### src/rtl/lcd_pkg.sv
// Shared constants and types for the LCD frame sender.
package lcd_pkg;

   // Command type presented alongside each byte
   localparam logic [1:0] OPER_IDLE  = 2'd0;
   localparam logic [1:0] OPER_DATA  = 2'd1;
   localparam logic [1:0] OPER_INSTR = 2'd2;

   // HD44780-style instruction bytes
   localparam logic [7:0] SETUP      = 8'h38;
   localparam logic [7:0] DISP_ON    = 8'h0C;
   localparam logic [7:0] ENTRY_N    = 8'h06;
   localparam logic [7:0] CLEAR      = 8'h01;
   localparam logic [7:0] LINE1_ADDR = 8'h80;
   localparam logic [7:0] LINE2_ADDR = 8'hC0;

   // Character bytes
   localparam logic [7:0] DOUBLE_DOT = 8'h3A;
   localparam logic [7:0] ASCII_ZERO = 8'h30;
   localparam logic [7:0] BLANK      = 8'h20;

   typedef enum logic [2:0] {
      RST_HOLD, INIT, IDLE, LATCH, ADDR, CHAR, SEP, DONE
   } state_t;

   // Power-up instruction sequence, indexed 0..3
   function automatic logic [7:0] init_cmd(input logic [1:0] idx);
      case (idx)
         2'd0:    return SETUP;
         2'd1:    return DISP_ON;
         2'd2:    return ENTRY_N;
         default: return CLEAR;
      endcase
   endfunction

endpackage

### src/rtl/lcd_char_encode.sv
// Maps one BCD nibble to the ASCII byte shown on the LCD; non-decimal codes blank the cell.
import lcd_pkg::*;

module lcd_char_encode (
   input  logic [3:0] nibble,
   output logic [7:0] ascii
);

   // Decimal digits become '0'..'9', anything above 9 becomes a space
   always_comb begin
      if (nibble <= 4'd9) ascii = ASCII_ZERO + {4'h0, nibble};
      else                ascii = BLANK;
   end

endmodule

### src/rtl/lcd_frame_sender.sv
// Streams a snapshot of BCD digits to a character LCD as a command/data byte sequence.
import lcd_pkg::*;

module lcd_frame_sender #(
   parameter int                  N_DIGITS       = 8,
   parameter logic [N_DIGITS-1:0] SEP_MASK       = N_DIGITS'('h44),
   parameter int                  SPLIT_AT       = 4,
   parameter int                  AUTO_REFRESH   = 1,
   parameter int                  SKIP_UNCHANGED = 0
) (
   input  logic                  clk,
   input  logic                  rst_n,
   input  logic [4*N_DIGITS-1:0] dataIn,
   input  logic                  refresh,
   input  logic                  lcdReady,
   output logic [7:0]            dataOut,
   output logic [1:0]            OPER,
   output logic                  ENB,
   output logic                  RST,
   output logic                  frame_done,
   output logic                  busy
);

   localparam int             IW     = 5;
   localparam logic [IW-1:0]  N_I    = IW'(N_DIGITS);
   localparam logic [IW-1:0]  SPLIT_I = IW'(SPLIT_AT);
   localparam bit             HAS_L2 = (SPLIT_AT < N_DIGITS);

   state_t                  state_reg, state_next;
   logic [1:0]              init_idx_reg;
   logic [IW-1:0]           dig_idx_reg;
   logic                    home_sent_reg;
   logic [4*N_DIGITS-1:0]   snap_reg;
   logic [4*N_DIGITS-1:0]   last_reg;
   logic                    last_valid_reg;
   logic                    pending_reg;

   logic                    go;
   logic                    skip_frame;
   logic                    take_frame;
   logic [3:0]              cur_nib;
   logic [7:0]              cur_ascii;
   logic                    cmd_issue;
   logic [7:0]              cmd_byte;
   logic [1:0]              cmd_oper;

   // Which state handles digit position idx: line-2 address, separator, character, or end of frame
   function automatic state_t entry_state(input logic [IW-1:0] idx, input logic allow_l2);
      logic sep;
      sep = 1'b0;
      for (int i = 0; i < N_DIGITS; i++)
         if (idx == IW'(i)) sep = SEP_MASK[i];
      if (idx >= N_I)                               return DONE;
      else if (HAS_L2 && allow_l2 && idx == SPLIT_I) return ADDR;
      else if (sep)                                  return SEP;
      else                                           return CHAR;
   endfunction

   // A command may only go out when the driver is ready and the previous strobe has dropped
   assign go         = lcdReady && !ENB;
   assign skip_frame = (SKIP_UNCHANGED != 0) && last_valid_reg && (dataIn == last_reg);
   assign take_frame = (state_reg == IDLE) && (state_next == LATCH);

   // Select the digit currently being written from the frozen snapshot
   always_comb begin
      cur_nib = 4'h0;
      for (int i = 0; i < N_DIGITS; i++)
         if (dig_idx_reg == IW'(i)) cur_nib = snap_reg[4*i +: 4];
   end

   lcd_char_encode u_enc (
      .nibble (cur_nib),
      .ascii  (cur_ascii)
   );

   // State register
   always_ff @(posedge clk or negedge rst_n) begin
      if (!rst_n) state_reg <= RST_HOLD;
      else        state_reg <= state_next;
   end

   // Next-state logic; every transition waits on lcdReady except leaving the reset hold
   always_comb begin
      state_next = state_reg;
      case (state_reg)
         RST_HOLD: state_next = INIT;
         INIT:     if (go && init_idx_reg == 2'd3) state_next = IDLE;
         IDLE:     if (lcdReady && (AUTO_REFRESH != 0 || pending_reg || refresh)) state_next = LATCH;
         LATCH:    if (lcdReady) state_next = skip_frame ? DONE : ADDR;
         ADDR:     if (go) state_next = entry_state(dig_idx_reg, !home_sent_reg);
         SEP:      if (go) state_next = CHAR;
         CHAR:     if (go) state_next = entry_state(dig_idx_reg + IW'(1), 1'b1);
         DONE:     if (lcdReady) state_next = IDLE;
         default:  state_next = RST_HOLD;
      endcase
   end

   // Command selection for the current state
   always_comb begin
      cmd_issue = 1'b0;
      cmd_byte  = 8'h00;
      cmd_oper  = OPER_IDLE;
      case (state_reg)
         INIT: begin
            cmd_issue = go;
            cmd_byte  = init_cmd(init_idx_reg);
            cmd_oper  = OPER_INSTR;
         end
         ADDR: begin
            cmd_issue = go;
            cmd_byte  = home_sent_reg ? LINE2_ADDR : LINE1_ADDR;
            cmd_oper  = OPER_INSTR;
         end
         SEP: begin
            cmd_issue = go;
            cmd_byte  = DOUBLE_DOT;
            cmd_oper  = OPER_DATA;
         end
         CHAR: begin
            cmd_issue = go;
            cmd_byte  = cur_ascii;
            cmd_oper  = OPER_DATA;
         end
         default: ;
      endcase
   end

   // Output registers, frame pointers, snapshot and refresh bookkeeping
   always_ff @(posedge clk or negedge rst_n) begin
      if (!rst_n) begin
         dataOut        <= 8'h00;
         OPER           <= OPER_IDLE;
         ENB            <= 1'b0;
         RST            <= 1'b1;
         frame_done     <= 1'b0;
         busy           <= 1'b1;
         init_idx_reg   <= 2'd0;
         dig_idx_reg    <= '0;
         home_sent_reg  <= 1'b0;
         snap_reg       <= '0;
         last_reg       <= '0;
         last_valid_reg <= 1'b0;
         pending_reg    <= 1'b0;
      end else begin
         RST        <= 1'b0;
         ENB        <= cmd_issue;
         frame_done <= (state_reg == DONE) && lcdReady;
         busy       <= (state_next != IDLE);
         if (cmd_issue) begin
            dataOut <= cmd_byte;
            OPER    <= cmd_oper;
         end
         // A request consumed by the IDLE->LATCH hop is not remembered again
         pending_reg <= take_frame ? 1'b0 : (pending_reg | refresh);
         if (state_reg == INIT && cmd_issue) init_idx_reg <= init_idx_reg + 2'd1;
         if (state_reg == LATCH && lcdReady) begin
            snap_reg      <= dataIn;
            dig_idx_reg   <= '0;
            home_sent_reg <= 1'b0;
            if (!skip_frame) begin
               last_reg       <= dataIn;
               last_valid_reg <= 1'b1;
            end
         end
         if (state_reg == ADDR && cmd_issue) home_sent_reg <= 1'b1;
         if (state_reg == CHAR && cmd_issue) dig_idx_reg <= dig_idx_reg + IW'(1);
      end
   end

endmodule

### config.mk
export PLATFORM = ihp-sg13g2
export DESIGN_NAME = lcd_frame_sender
export DESIGN_NICKNAME = d
export VERILOG_FILES = /design/src/rtl/lcd_pkg.sv /design/src/rtl/lcd_char_encode.sv /design/src/rtl/lcd_frame_sender.sv
export SDC_FILE = /design/constraint.sdc
export NUM_CORES = 1
export LEC_CHECK = 0
export BUFFER_PORTS_ARGS = -buffer_cell sg13g2_buf_2
export CAP_MARGIN = 5
export CORE_ASPECT_RATIO = 0.6
export CORE_MARGIN = 22
export CORE_UTILIZATION = 45
export CTS_CLUSTER_SIZE = 6
export DETAILED_ROUTE_END_ITERATION = 6
export PLACE_DENSITY = 0.7
export SYNTH_ARGS = -nofsm -noshare
export SYNTH_HDL_FRONTEND = slang
export SYNTH_SLANG_ARGS = --single-unit
### constraint.sdc
create_clock -name clk -period 1.55 [get_ports clk]
set_clock_uncertainty 0.2 [all_clocks]
set_input_delay 0.155 -clock clk [delete_from_list [all_inputs] [get_ports clk]]
set_output_delay 0.155 -clock clk [all_outputs]
set_load 0.005 [all_outputs]
# Word-level counts from Yosys, hierarchy flattened
# Cells that the tools add are included.
[op_classes]
addsub = 3
n_lt_le_gt_ge = 3
n_eq_ne = 24
mux = 48
n_reduce_logical = 18
[ops]
columns = ["cell", "n"]
rows = [
  ["$eq 5x3->1 const B", 8],
  ["$mux 4", 8],
  ["$pmux 8 s4", 1],
  ["$pmux 3 s8", 1],
  ["$mux 3", 7],
  ["$eq 5x2->1 const B", 4],
  ["$mux 1", 19],
  ["$pmux 6 s3", 1],
  ["$eq 3x3->1 const B", 4],
  ["$mux 2", 6],
  ["$ge 5x4->1 const B", 2],
  ["$mux 5", 2],
  ["$logic_and 1x1->1", 8],
  ["$mux 8", 1],
  ["$add 6x4->7 const A", 1],
  ["$mux 7", 1],
  ["$eq 3x2->1 const B", 2],
  ["$add 5x1->5 const B", 1],
  ["$eq 5x1->1 const B", 1],
  ["$logic_not 5->1", 1],
  ["$eq 2x2->1 const B", 2],
  ["$le 4x4->1 const B", 1],
  ["$pmux 2 s2", 1],
  ["$reduce_bool 2->1", 2],
  ["other kinds (9)", 11],
]
[totals]
register_bits = 57
inputBits = 36

# Longest topological paths before layout
# Gate-level depths: netlist (run 1).
[depth]
word_depth = 16
depth_mapped = 7

# By module
# From an unflattened synthesis (run 1), not the netlist that was laid out.
[unflattened]
hier_cells = 267
hier_area_um2 = 5152.6
[by_module_without_submodules]
columns = ["mod", "n_inst", "cells_per_inst", "area_per_inst_um2", "seq_area_each_um2"]
rows = [
  ["lcd_frame_sender", 1, 256, 5065.5, 2792.4],
  ["lcd_char_encode", 1, 11, 87.1, 0.0],
]

# Worst setup path before layout (run 1)
# Ideal clock, no wire load.
[synth_timing]
path_kind = "reg2reg"
startpoint = "reg dig_idx_reg[2]"
endpoint = "reg dataOut[4]"
setup_time_ps = 138
t_arrival_ps = 905
setup_slack_ps = 307
stages_incl_launch_ff = 7
n_path_buf = 1
synth_period_minus_slack_ps = 1243
cell_sequence = "dfrbpq_1 > buf_8 > mux2_1 > mux4_1 > nand2_1 > a21oi_1 > a221oi_1"
[synth_between]
elab_chain_cells = 12
[synth_lines]
columns = ["item", "line", "source"]
rows = [
  ["start: declaration", "lcd_frame_sender.sv:31", "logic [IW-1:0] dig_idx_reg;"],
  ["start signal: assignment", "lcd_frame_sender.sv:166", "if (state_reg == CHAR && cmd_issue) dig_idx_reg <= dig_idx_reg + IW'(1);"],
  ["$logic_not 5->1", "-", ""],
  ["$mux 4 (7 in series)", "lcd_frame_sender.sv:68", "if (dig_idx_reg == IW'(i)) cur_nib = snap_reg[4*i +: 4];"],
  ["$mux 4 (*)", "lcd_frame_sender.sv:68", ""],
  ["$add 6x4->7 / $le 4x4->1 (equally long branches)", "lcd_char_encode.sv:11", "if (nibble <= 4'd9) ascii = ASCII_ZERO + {4'h0, nibble};"],
  ["$mux 8 (*)", "lcd_char_encode.sv:11", ""],
  ["$pmux 8 s4 (*)", "lcd_frame_sender.sv:103", "case (state_reg)"],
  ["end signal: assignment", "lcd_frame_sender.sv:150", "dataOut <= cmd_byte;"],
  ["end: declaration", "lcd_frame_sender.sv:16", "output logic [7:0] dataOut,"],
]
# Every way passes the cells marked *; elsewhere a longest branch is shown, timed or not.
# A chain may end at the register's enable or synchronous reset.

# Worst setup path after layout (run 1)
[layout_timing]
startpoint = "reg state_reg[0]"
endpoint = "reg dataOut[0]"
[layout_between]
elab_chain_cells = 3
[layout_lines]
columns = ["item", "line", "source"]
rows = [
  ["start: declaration", "lcd_frame_sender.sv:29", "state_t state_reg, state_next;"],
  ["start signal: assignment", "lcd_frame_sender.sv:79", "else state_reg <= state_next;"],
  ["$eq 3x1->1 / $eq 3x3->1 (equally long branches)", "lcd_frame_sender.sv:103", ""],
  ["$reduce_or 4->1 (no source line)", "-", ""],
  ["$mux 1", "lcd_frame_sender.sv:103", ""],
]
# Several ways; a longest one is shown, not always the timed one.

==> results of run 1 <==
[routing by layer]
layer	global-route usage, %	vias to the layer above
Metal5	0	-
Metal2	14.61	1031
Metal4	0.1808	0
Metal3	11.38	41
Metal1	-	1190
[per-stage QoR]
| stage | setup slack [ps] | util [%] | instance area (um2) | std cells | power [mW] |
|---|---|---|---|---|---|
| final | 87.05 | 61.16 | 6688 | 383 | 6.210 |
| after global placement | 173.0 | 52.02 | 5688 | 323 | 4.879 |
| after floorplan | 307.0 | - | 5140 | 255 | 4.421 |
| after detailed placement | 113.1 | 52.02 | 5688 | 323 | 4.930 |
| after CTS | 105.0 | 61.03 | 6673 | 381 | 6.224 |
| after global routing | 30.17 | 61.16 | 6688 | 383 | 6.549 |
[power breakdown]
part / switching, mW / total (mW) / internal, mW
clock network: 0.436 / 1.23 / 0.790
registers: 0.304 / 3.20 / 2.89
logic: 0.818 / 1.79 / 0.970
total: 1.56 / 6.21 / 4.65
[kinds of logic after synthesis]
kind of cell	count (synthesis)	share of synthesized area [%]
AOI/OAI and AO/OA	47	9.032
xor gates and xnor gates	6	1.694
buffers and inverters	24	5.013
DFF	57	54.33
muxes	43	16.73
other	1	0.1412
and+or+nand+nor	77	13.06
[layout make-up]
| class | count | area, um2 |
|---|---|---|
| sequential | 57 | 2792 |
| fill | 551 | 4248 |
| tie | 1 | 7.258 |
| multi-input combinational | 173 | 2083 |
| clock buffer | 17 | 391.9 |
| clock inverter | 7 | 38.10 |
| inverter | 9 | 48.99 |
| timing repair buffer | 119 | 1326 |
[worst max-delay path: cells and delay by family, from the launching register on]
| kind | cells | cell delay, ps |
|---|---|---|
| AO/OA/AOI/OAI | 2 | 190 |
| buffers and inverters | 2 | 340 |
| flip-flops | 1 | 220 |
| AND/OR/NAND/NOR | 3 | 390 |
[final timing paths]
path / end
max: dataOut[0]
min: dataOut[5]
max reg2reg: dataOut[0]
min reg2reg: dataOut[5]
max in group asynchronous: snap_reg[5]
min in group asynchronous: ENB
[what timing repair did]
action | in CTS | in global routing
gates resized for setup | 0 | 0
endpoints found under the setup margin | 0 | 1
endpoints found under the hold margin | 42 | 0
setup buffers | 0 | 2
hold buffers | 34 | 0
[cells in the final DEF, fill, tap and decap left out]
| cell type | instances |
|---|---|
| a21o_1 | 3 |
| a21oi_1 | 14 |
| a221oi_1 | 3 |
| a22oi_1 | 6 |
| and2_1 | 3 |
| and3_1 | 1 |
| and4_1 | 1 |
| buf_1 | 27 |
| buf_2 | 54 |
| buf_4 | 2 |
| buf_8 | 19 |
| dfrbpq_1 | 57 |
| dlygate4sd3_1 | 34 |
| inv_1 | 16 |
| mux2_1 | 39 |
| mux4_1 | 4 |
| nand2_1 | 21 |
| nand2b_1 | 10 |
| nand3_1 | 8 |
| nand3b_1 | 1 |
| nand4_1 | 3 |
| nor2_1 | 14 |
| nor2_2 | 1 |
| nor2b_1 | 6 |
| nor2b_2 | 2 |
| nor3_1 | 1 |
| nor3_2 | 1 |
| nor4_1 | 1 |
| o21ai_1 | 21 |
| or2_1 | 3 |
| tiehi | 1 |
| xnor2_1 | 4 |
| xor2_1 | 2 |
==> results.sh, run 1 <==
export IMPL_outcome="finished, violations left"
export IMPL_violations="fanout limit"
export IMPL_grt_pass1_wl_mm=16.23
export IMPL_hpwl_mm=7.729
export IMPL_setup_viol_count_final=0
export IMPL_wl_metal3_mm=5.202
export IMPL_worstPathCellList="buf_1 -> nand2_1 -> nand3_1 -> buf_1 -> nor3_2 -> o21ai_1 -> o21ai_1"
export IMPL_whs_path_depth=2
export IMPL_crit_path_max_fanout=8
export IMPL_rows=21
export IMPL_vias_per_cell=5.906
export IMPL_drv_fanout=1
export IMPL_arrival_ps=1470
export IMPL_final_nets=414
export IMPL_required_ps=1560
export IMPL_cts_tree="done"
export IMPL_synth_area_leaders="dfrbpq_1 54%, mux2_1 14%, o21ai_1 3.7%"
export IMPL_max_freq_mhz=683.6
export IMPL_critPathCaptureType="register"
export IMPL_startpoint_type="register"
export IMPL_hold_start="dataOut[5]"
export IMPL_p_per_area_mw_per_mm2=928.5
export IMPL_slew_viol_final=0
export IMPL_max_stage_delay_ps=220
export IMPL_synth_area_mm2=0.005140
export IMPL_portBuffers=48
export IMPL_worst_slew_pin_slew_ps=274.8
export IMPL_numCtsBuffers=17
export IMPL_seq_area_frac_synth_pct=54.33
export IMPL_finalHoldViolations=0
export IMPL_leakagePower_nw=319.0
export IMPL_grt_max_degree=17
export IMPL_htreeDepth=4
export IMPL_r2r_cells=7
export IMPL_ant_nets=0
export IMPL_dieArea_mm2=0.02307
export IMPL_whs_ps=93.49
export IMPL_maxCapViolCount=0
export IMPL_synth_cell_types=32
export IMPL_max_slew_margin_pct=89.04
export IMPL_grt_usage_pct=6.442
export IMPL_wl_metal4_um=212
export IMPL_die_h_um=126.8
export IMPL_numClockSinks=57
export IMPL_ys_flop_type="dfrbpq_1"
export IMPL_grt_overflow_total=0
export IMPL_synth_most_common_cell="dfrbpq_1"
export IMPL_ff2ff_setup_slack_ps=90
export IMPL_drt_iter0_markers=111
export IMPL_crit_start="state_reg[0]"
export IMPL_syn_inst=255
export IMPL_pin_count=50
export IMPL_postSynthAreaPerCell_um2=20.16
export IMPL_clk_pin_slew_ps=30
export IMPL_wl_mm=10.41
export IMPL_diodes=0
export IMPL_gp_congestion=0.5081
export IMPL_min_period_over_period_pct=94.38
export IMPL_firstDrtPassIters=4
export IMPL_cts_root_buf="buf_4"
export IMPL_period_needed_ps=1463
export IMPL_area_growth_pct=30.11
export IMPL_r2r_start="state_reg[0]"
export IMPL_synth_top_cell_by_area="dfrbpq_1"
export IMPL_top_layer="Metal4"
export IMPL_yosysWarnings=1
export IMPL_syn_num_nets=291
export IMPL_yosys_top_cells_count="57 x dfrbpq_1, 39 x mux2_1, 21 x nand2_1, 21 x o21ai_1"
export IMPL_hold_path_class="reg2reg"
export IMPL_wl_metal2_mm=4.996
export IMPL_grt_antenna_before_repair=0
export IMPL_remaining_drc_errors=0
export IMPL_largest_reg_flops=32
export IMPL_die_w_um=182.0
export IMPL_tapCellCount=0
export IMPL_drive_gt1_share_pct=20.63
export IMPL_rsz0062_at_grt="no"
export IMPL_synth_top_area_share_pct=54.33
export IMPL_first_global_vias=2471
export IMPL_ys_ff_latch=57
export IMPL_cts_buffer_depth=2
export IMPL_core_mm2=0.01094
export IMPL_start_util_pct=47.01
export IMPL_wl_per_cell_um=27.19
export IMPL_crit_type="reg2reg"
export IMPL_via_count=2262
export IMPL_critical_path_slowest_cell="dfrbpq_1"
export IMPL_fin_tns_setup_ps=0
export IMPL_insertion_delay_ps=340
export IMPL_ir_worst_vdd_mv=23.45
Power figures use the tool's default switching activity.
==> run 2, diff against run 1 <==
- clock period: 1.55 -> 1.4 ns (I/O delays scaled with it)
==> run 2 against run 1 <==
Against the previous run: the run still ends with fanout limit unresolved; first-iteration DRC count shrank 19%; clock-buffer cell count is the same; total power grew 13%; critical path depth grew 1; highest routed layer is now Metal5; sequential share of layout area shrank 0.91 points; critical endpoint is now snap_reg[16]; utilization grew 1.4 points; largest cell class unchanged; critical path type is now in2reg; global-route usage grew 0.22 points; largest power group unchanged; combinational power grew 17%.
==> results.sh, run 2 (synthesis gave the netlist of run 1 again) <==
export IMPL_slew_viol_final=0
export IMPL_remaining_drc_errors=0
export IMPL_switching_share_pct=25.05
export IMPL_hpwl_mm=7.688
export IMPL_area_growth_pct=33.18
export IMPL_crit_path_max_fanout=7
export IMPL_die_h_um=126.8
export IMPL_critPathBufInv=5
export IMPL_power_switching_mw=1.753
export IMPL_cts_root_buf="buf_4"
export IMPL_hold_path_class="reg2reg"
export IMPL_crit_family="buffers and inverters"
export IMPL_dieArea_mm2=0.02307
export IMPL_via_count=2328
export IMPL_drt_iter0_markers=90
export IMPL_drive_gt1_share_pct=22.06
export IMPL_setup_viol_count_final=0
export IMPL_timing_rr_end="dataOut[4]"
export IMPL_fin_util_pct=62.60
export IMPL_drv_fanout=1
export IMPL_grt_max_degree=17
export IMPL_ff2ff_setup_slack_ps=60
export IMPL_portBuffers=48
export IMPL_max_slew_margin_pct=91.19
export IMPL_arrival_ps=1360
export IMPL_violations="fanout limit"
export IMPL_ir_worst_vdd_mv=10.32
export IMPL_largest_reg_flops=32
export IMPL_fin_tns_setup_ps=0
export IMPL_final_cell_mix="58 x buf_2, 55 x dfrbpq_1, 39 x mux2_1, 36 x buf_1, 34 x dlygate4sd3_1"
export IMPL_rows=21
export IMPL_worstPathCellList="dlygate4sd3_1 -> buf_2 -> buf_1 -> nand3_1 -> nor2_2 -> buf_2 -> buf_2 -> mux2_1"
export IMPL_wl_mm=10.50
export IMPL_insertion_delay_ps=330
export IMPL_clockPowerShare_pct=19.3
export IMPL_worst_slew_pin_slew_ps=220.9
export IMPL_maxCapViolCount=0
export IMPL_gp_congestion=0.5106
export IMPL_path_common_cell="buf_2"
export IMPL_rsz0062_at_grt="no"
export IMPL_cp_depth=8
export IMPL_firstDrtPassIters=4
export IMPL_final_cells=399
export IMPL_vias_per_cell=5.835
export IMPL_outcome="finished, violations left"
export IMPL_max_stage_delay_ps=340
export IMPL_period_needed_ps=1353
export IMPL_final_nets=430
export IMPL_hold_start="dig_idx_reg[3]"
export IMPL_leakagePower_nw=311.1
export IMPL_die_w_um=182.0
export IMPL_startpoint_type="input pin"
export IMPL_grt_overflow_total=0
export IMPL_grt_usage_pct=6.661
export IMPL_required_ps=1410
export IMPL_critical_path_slowest_cell="dlygate4sd3_1"
export IMPL_p_int_mw=5.246
export IMPL_pwr_share_seq_pct=50.7
export IMPL_start_util_pct=47.01
export IMPL_cts_buffer_depth=2
export IMPL_combPwrFrac_pct=30.0
export IMPL_wl_per_cell_um=26.31
export IMPL_crit_path_end="snap_reg[16]"
export IMPL_r2r_cells=6
export IMPL_min_period_over_period_pct=96.62
export IMPL_clk_pin_slew_ps=30
export IMPL_ant_nets=0
export IMPL_tapCellCount=0
export IMPL_cts_tree="done"
export IMPL_core_mm2=0.01094
export IMPL_crit_start="lcdReady"
export IMPL_critPathCaptureType="register"
export IMPL_numCtsBuffers=17
export IMPL_numClockSinks=57
export IMPL_finalHoldViolations=0
export IMPL_max_freq_mhz=739.3
export IMPL_htreeDepth=4
export IMPL_pin_count=50
export IMPL_diodes=0
export IMPL_dp_cells=338
export IMPL_grt_antenna_before_repair=0
export IMPL_first_global_vias=2610
export IMPL_grt_pass1_wl_mm=16.88
export IMPL_crit_type="in2reg"
export IMPL_r2r_start="dig_idx_reg[2]"
export IMPL_layout_commonest_cell="buf_2"
export IMPL_p_per_area_mw_per_mm2=1022
run 2: changes by cell type in the layout (fill, tap and decap cells not counted), sizes merged:
cell,change
buf,+16
run 2: area by class of cell:
| class | count | area [um2] |
|---|---|---|
| Clock buffer | 17 | 391.9 |
| Clock inverter | 7 | 38.10 |
| Fill cell | 542 | 4090 |
| Inverter | 9 | 48.99 |
| Multi-Input combinational cell | 173 | 2083 |
| Sequential cell | 57 | 2796 |
| Tie cell | 1 | 7.258 |
| Timing Repair Buffer | 135 | 1481 |
run 2: worst reg2reg max path: cells and delay by family (launching register included):
| family | cells | stage delay (ps) |
|---|---|---|
| buffers and inverters | 1 | 100 |
| and+or+nand+nor | 1 | 60 |
| DFF | 1 | 200 |
| AOI/OAI and AO/OA | 2 | 250 |
| muxes | 2 | 390 |
run 2: power by group through the flow:
stage	sequential, mW	clock [mW]	combinational (mW)
2_1_floorplan	3.42	0	1.47
3_3_place_gp	3.54	0	1.94
3_5_place_dp	3.55	0	1.98
4_1_cts	3.54	1.38	2.07
5_1_grt	3.61	1.45	2.32
6_report	3.55	1.35	2.10
run 2: per-layer routing:
metal / track usage, % / wire (um)
Metal3: 11.98 / 5276
Metal4: 0.1005 / 181
Metal5: 0.06050 / 31
Metal2: 14.83 / 5008
run 2: worst min path at each step:
stage                     endpoint  slack [ps]  cells past startpoint
CTS                     dataOut[5]         110                      2
global placement        dataOut[5]          90                      2
finish              dig_idx_reg[3]         100                      2
detailed placement      dataOut[5]         100                      2
global route        dig_idx_reg[3]         120                      2
floorplan                      ENB          40                      0
run 2: repair_timing:
item | in CTS | in global routing
gates resized for setup | 0 | 6
hold buffers | 34 | 0
setup endpoints to repair | 0 | 9
setup buffers | 0 | 3
hold endpoints to repair | 44 | 0
run 2: per-stage QoR:
stage / setup slack [ps] / power (mW) / hold slack, ps / area (um2)
detailed placement: 29.25 / 5.535 / 97.14 / 5813
floorplan: 157.0 / 4.895 / 37.01 / 5140
global route: 8.927 / 7.372 / 118.5 / 6846
global placement: 61.50 / 5.486 / 94.58 / 5813
CTS: 4.515 / 6.984 / 107.7 / 6799
finish: 47.35 / 7.000 / 104.9 / 6846
==> run 3, diff against run 2 <==
- SETUP_SLACK_MARGIN: not set -> 0.4
==> run 3 against run 2 <==
Against the previous run: the run still ends with fanout limit unresolved; total power grew 15%; via count grew 12%; sequential share of layout area shrank 4.8 points; hold slack lost 64 ps; clock power grew 7%; global-route usage grew 0.34 points; utilization grew 8.8 points; non-clock buffer count grew 32; worst setup slack gained 34 ps.
==> results.sh, run 3 (synthesis gave the netlist of run 1 again) <==
export IMPL_numCtsBuffers=17
export IMPL_setup_ws_ps=81.09
export IMPL_grt_usage_pct=6.996
export IMPL_clk_pin_slew_ps=30
export IMPL_crit_path_max_fanout=8
export IMPL_critPathCaptureType="register"
export IMPL_startpoint_type="register"
export IMPL_max_slew_margin_pct=90.85
export IMPL_wl_mm=12.32
export IMPL_fill_cells=442
export IMPL_die_w_um=182.0
export IMPL_worstPathCellList="buf_8 -> buf_16 -> nand3_1 -> buf_1 -> buf_2 -> xnor2_1 -> o21ai_1"
export IMPL_min_period_over_period_pct=94.21
export IMPL_layout_commonest_cell="buf_2"
export IMPL_grt_overflow_total=0
export IMPL_max_stage_delay_ps=230
export IMPL_portBuffers=48
export IMPL_grt_max_degree=17
export IMPL_rsz0062_at_grt="yes"
export IMPL_pwr_share_seq_pct=44.7
export IMPL_p_per_area_mw_per_mm2=1028
export IMPL_hold_start="lcdReady"
export IMPL_firstDrtPassIters=4
export IMPL_area_growth_pct=51.82
export IMPL_largest_reg_flops=32
export IMPL_slew_viol_final=0
export IMPL_max_freq_mhz=758.2
export IMPL_hpwl_mm=7.191
export IMPL_rows=21
export IMPL_start_util_pct=47.01
export IMPL_top_usage_layer="Metal2"
export IMPL_vias_per_cell=5.950
export IMPL_grt_pass1_wl_mm=17.73
export IMPL_grt_antenna_before_repair=0
export IMPL_die_h_um=126.8
export IMPL_fin_tns_setup_ps=0
export IMPL_arrival_ps=1320
export IMPL_whs_ps=41.01
export IMPL_cts_root_buf="buf_4"
export IMPL_cts_tree="done"
export IMPL_via_count=2606
export IMPL_use_metal4_pct=0.1406
export IMPL_fin_util_pct=71.36
export IMPL_finalHoldViolations=0
export IMPL_numClockSinks=57
export IMPL_wl_per_cell_um=28.13
export IMPL_p_int_mw=5.929
export IMPL_dp_slack_ps=47.56
export IMPL_ir_worst_vdd_mv=10.98
export IMPL_use_metal2_pct=17.28
export IMPL_combPwrFrac_pct=37.2
export IMPL_crit_family="buffers and inverters"
export IMPL_final_cells=438
export IMPL_drt_iter0_markers=112
export IMPL_crit_type="reg2reg"
export IMPL_r2r_start="dig_idx_reg[1]"
export IMPL_placed_area_mm2=0.005755
export IMPL_final_nets=462
export IMPL_clockPowerShare_pct=18.1
export IMPL_dp_cells=324
export IMPL_critPathBufInv=4
export IMPL_drv_fanout=1
export IMPL_power_switching_mw=2.097
export IMPL_drive_gt1_share_pct=35.39
export IMPL_grt_use_metal3_pct=11.35
export IMPL_finalPower_mw=8.026
export IMPL_critical_path_slowest_cell="dfrbpq_2"
export IMPL_dieArea_mm2=0.02307
export IMPL_period_needed_ps=1319
export IMPL_finalInstanceArea_mm2=0.007804
export IMPL_outcome="finished, violations left"
export IMPL_pin_count=50
export IMPL_maxCapViolCount=0
export IMPL_violations="fanout limit"
export IMPL_gp_congestion=0.5066
export IMPL_remaining_drc_errors=0
export IMPL_leakagePower_nw=281.6
export IMPL_first_global_vias=2602
export IMPL_hold_path_class="in2reg"
export IMPL_ff2ff_setup_slack_ps=80
export IMPL_diodes=0
export IMPL_switching_share_pct=26.13
export IMPL_setup_viol_count_final=0
export IMPL_ant_nets=0
export IMPL_final_cell_mix="67 x buf_2, 44 x dfrbpq_1, 44 x buf_1, 39 x mux2_1, 37 x buf_8"
export IMPL_tapCellCount=0
export IMPL_required_ps=1400
export IMPL_htreeDepth=4
export IMPL_insertion_delay_ps=340
export IMPL_worst_slew_pin_slew_ps=229.5
export IMPL_crit_start="dig_idx_reg[1]"
export IMPL_cts_buffer_depth=2
export IMPL_core_mm2=0.01094
-- run 3: changes by cell type in the layout (fill, tap and decap cells not counted), sizes merged --
cell         previous run  this run
dlygate4sd3            34        33
buf                   118       157
dlygate4sd2             0         1
-- run 3: power groups by stage --
stage	clock network, mW	registers, mW	logic (mW)
floorplan	0	3.44	1.60
global placement	0	3.57	1.91
detailed placement	0	3.57	1.95
CTS	1.45	3.56	2.41
global route	1.53	3.66	3.18
finish	1.45	3.59	2.99
-- run 3: tightest hold or removal path, delay by kind of cell --
| kind | cells | cell delay (ps) |
|---|---|---|
| compound gates | 2 | 170 |
| simple gates | 2 | 150 |
| buf+inv | 1 | 70 |
-- run 3: final timing paths --
check                                 end  cells past startpoint
max reg2reg                dig_idx_reg[3]                      7
min                                  busy                      5
max                        dig_idx_reg[3]                      7
min reg2reg                    dataOut[5]                      2
min in group asynchronous     snap_reg[4]                      2
max in group asynchronous     snap_reg[9]                      3
-- run 3: metal layers --
layer   share of wire [%]  vias up  wire length (um)
Metal3                 44       80              5434
Metal5                  0        -                 0
Metal4                4.6        0               571
Metal1                  -     1298                 -
Metal2                 51     1228              6313
-- run 3: final cells by class --
| cell class | instances | area [um2] | share of cell area [%] |
|---|---|---|---|
| Sequential cell | 57 | 2816 | 36.08 |
| Timing Repair Buffer | 167 | 2257 | 28.92 |
| Tie cell | 1 | 7.258 | 0.09300 |
| Clock inverter | 7 | 38.10 | 0.4883 |
| Inverter | 9 | 54.43 | 0.6975 |
| Multi-Input combinational cell | 173 | 2188 | 28.04 |
| Clock buffer | 24 | 442.7 | 5.673 |
-- run 3: what timing repair did --
action	CTS	global route
resized for setup	47	46
endpoints found under the hold margin	47	0
hold buffers	34	0
pin swaps	19	29
endpoints found under the setup margin	55	65
setup buffers	31	18
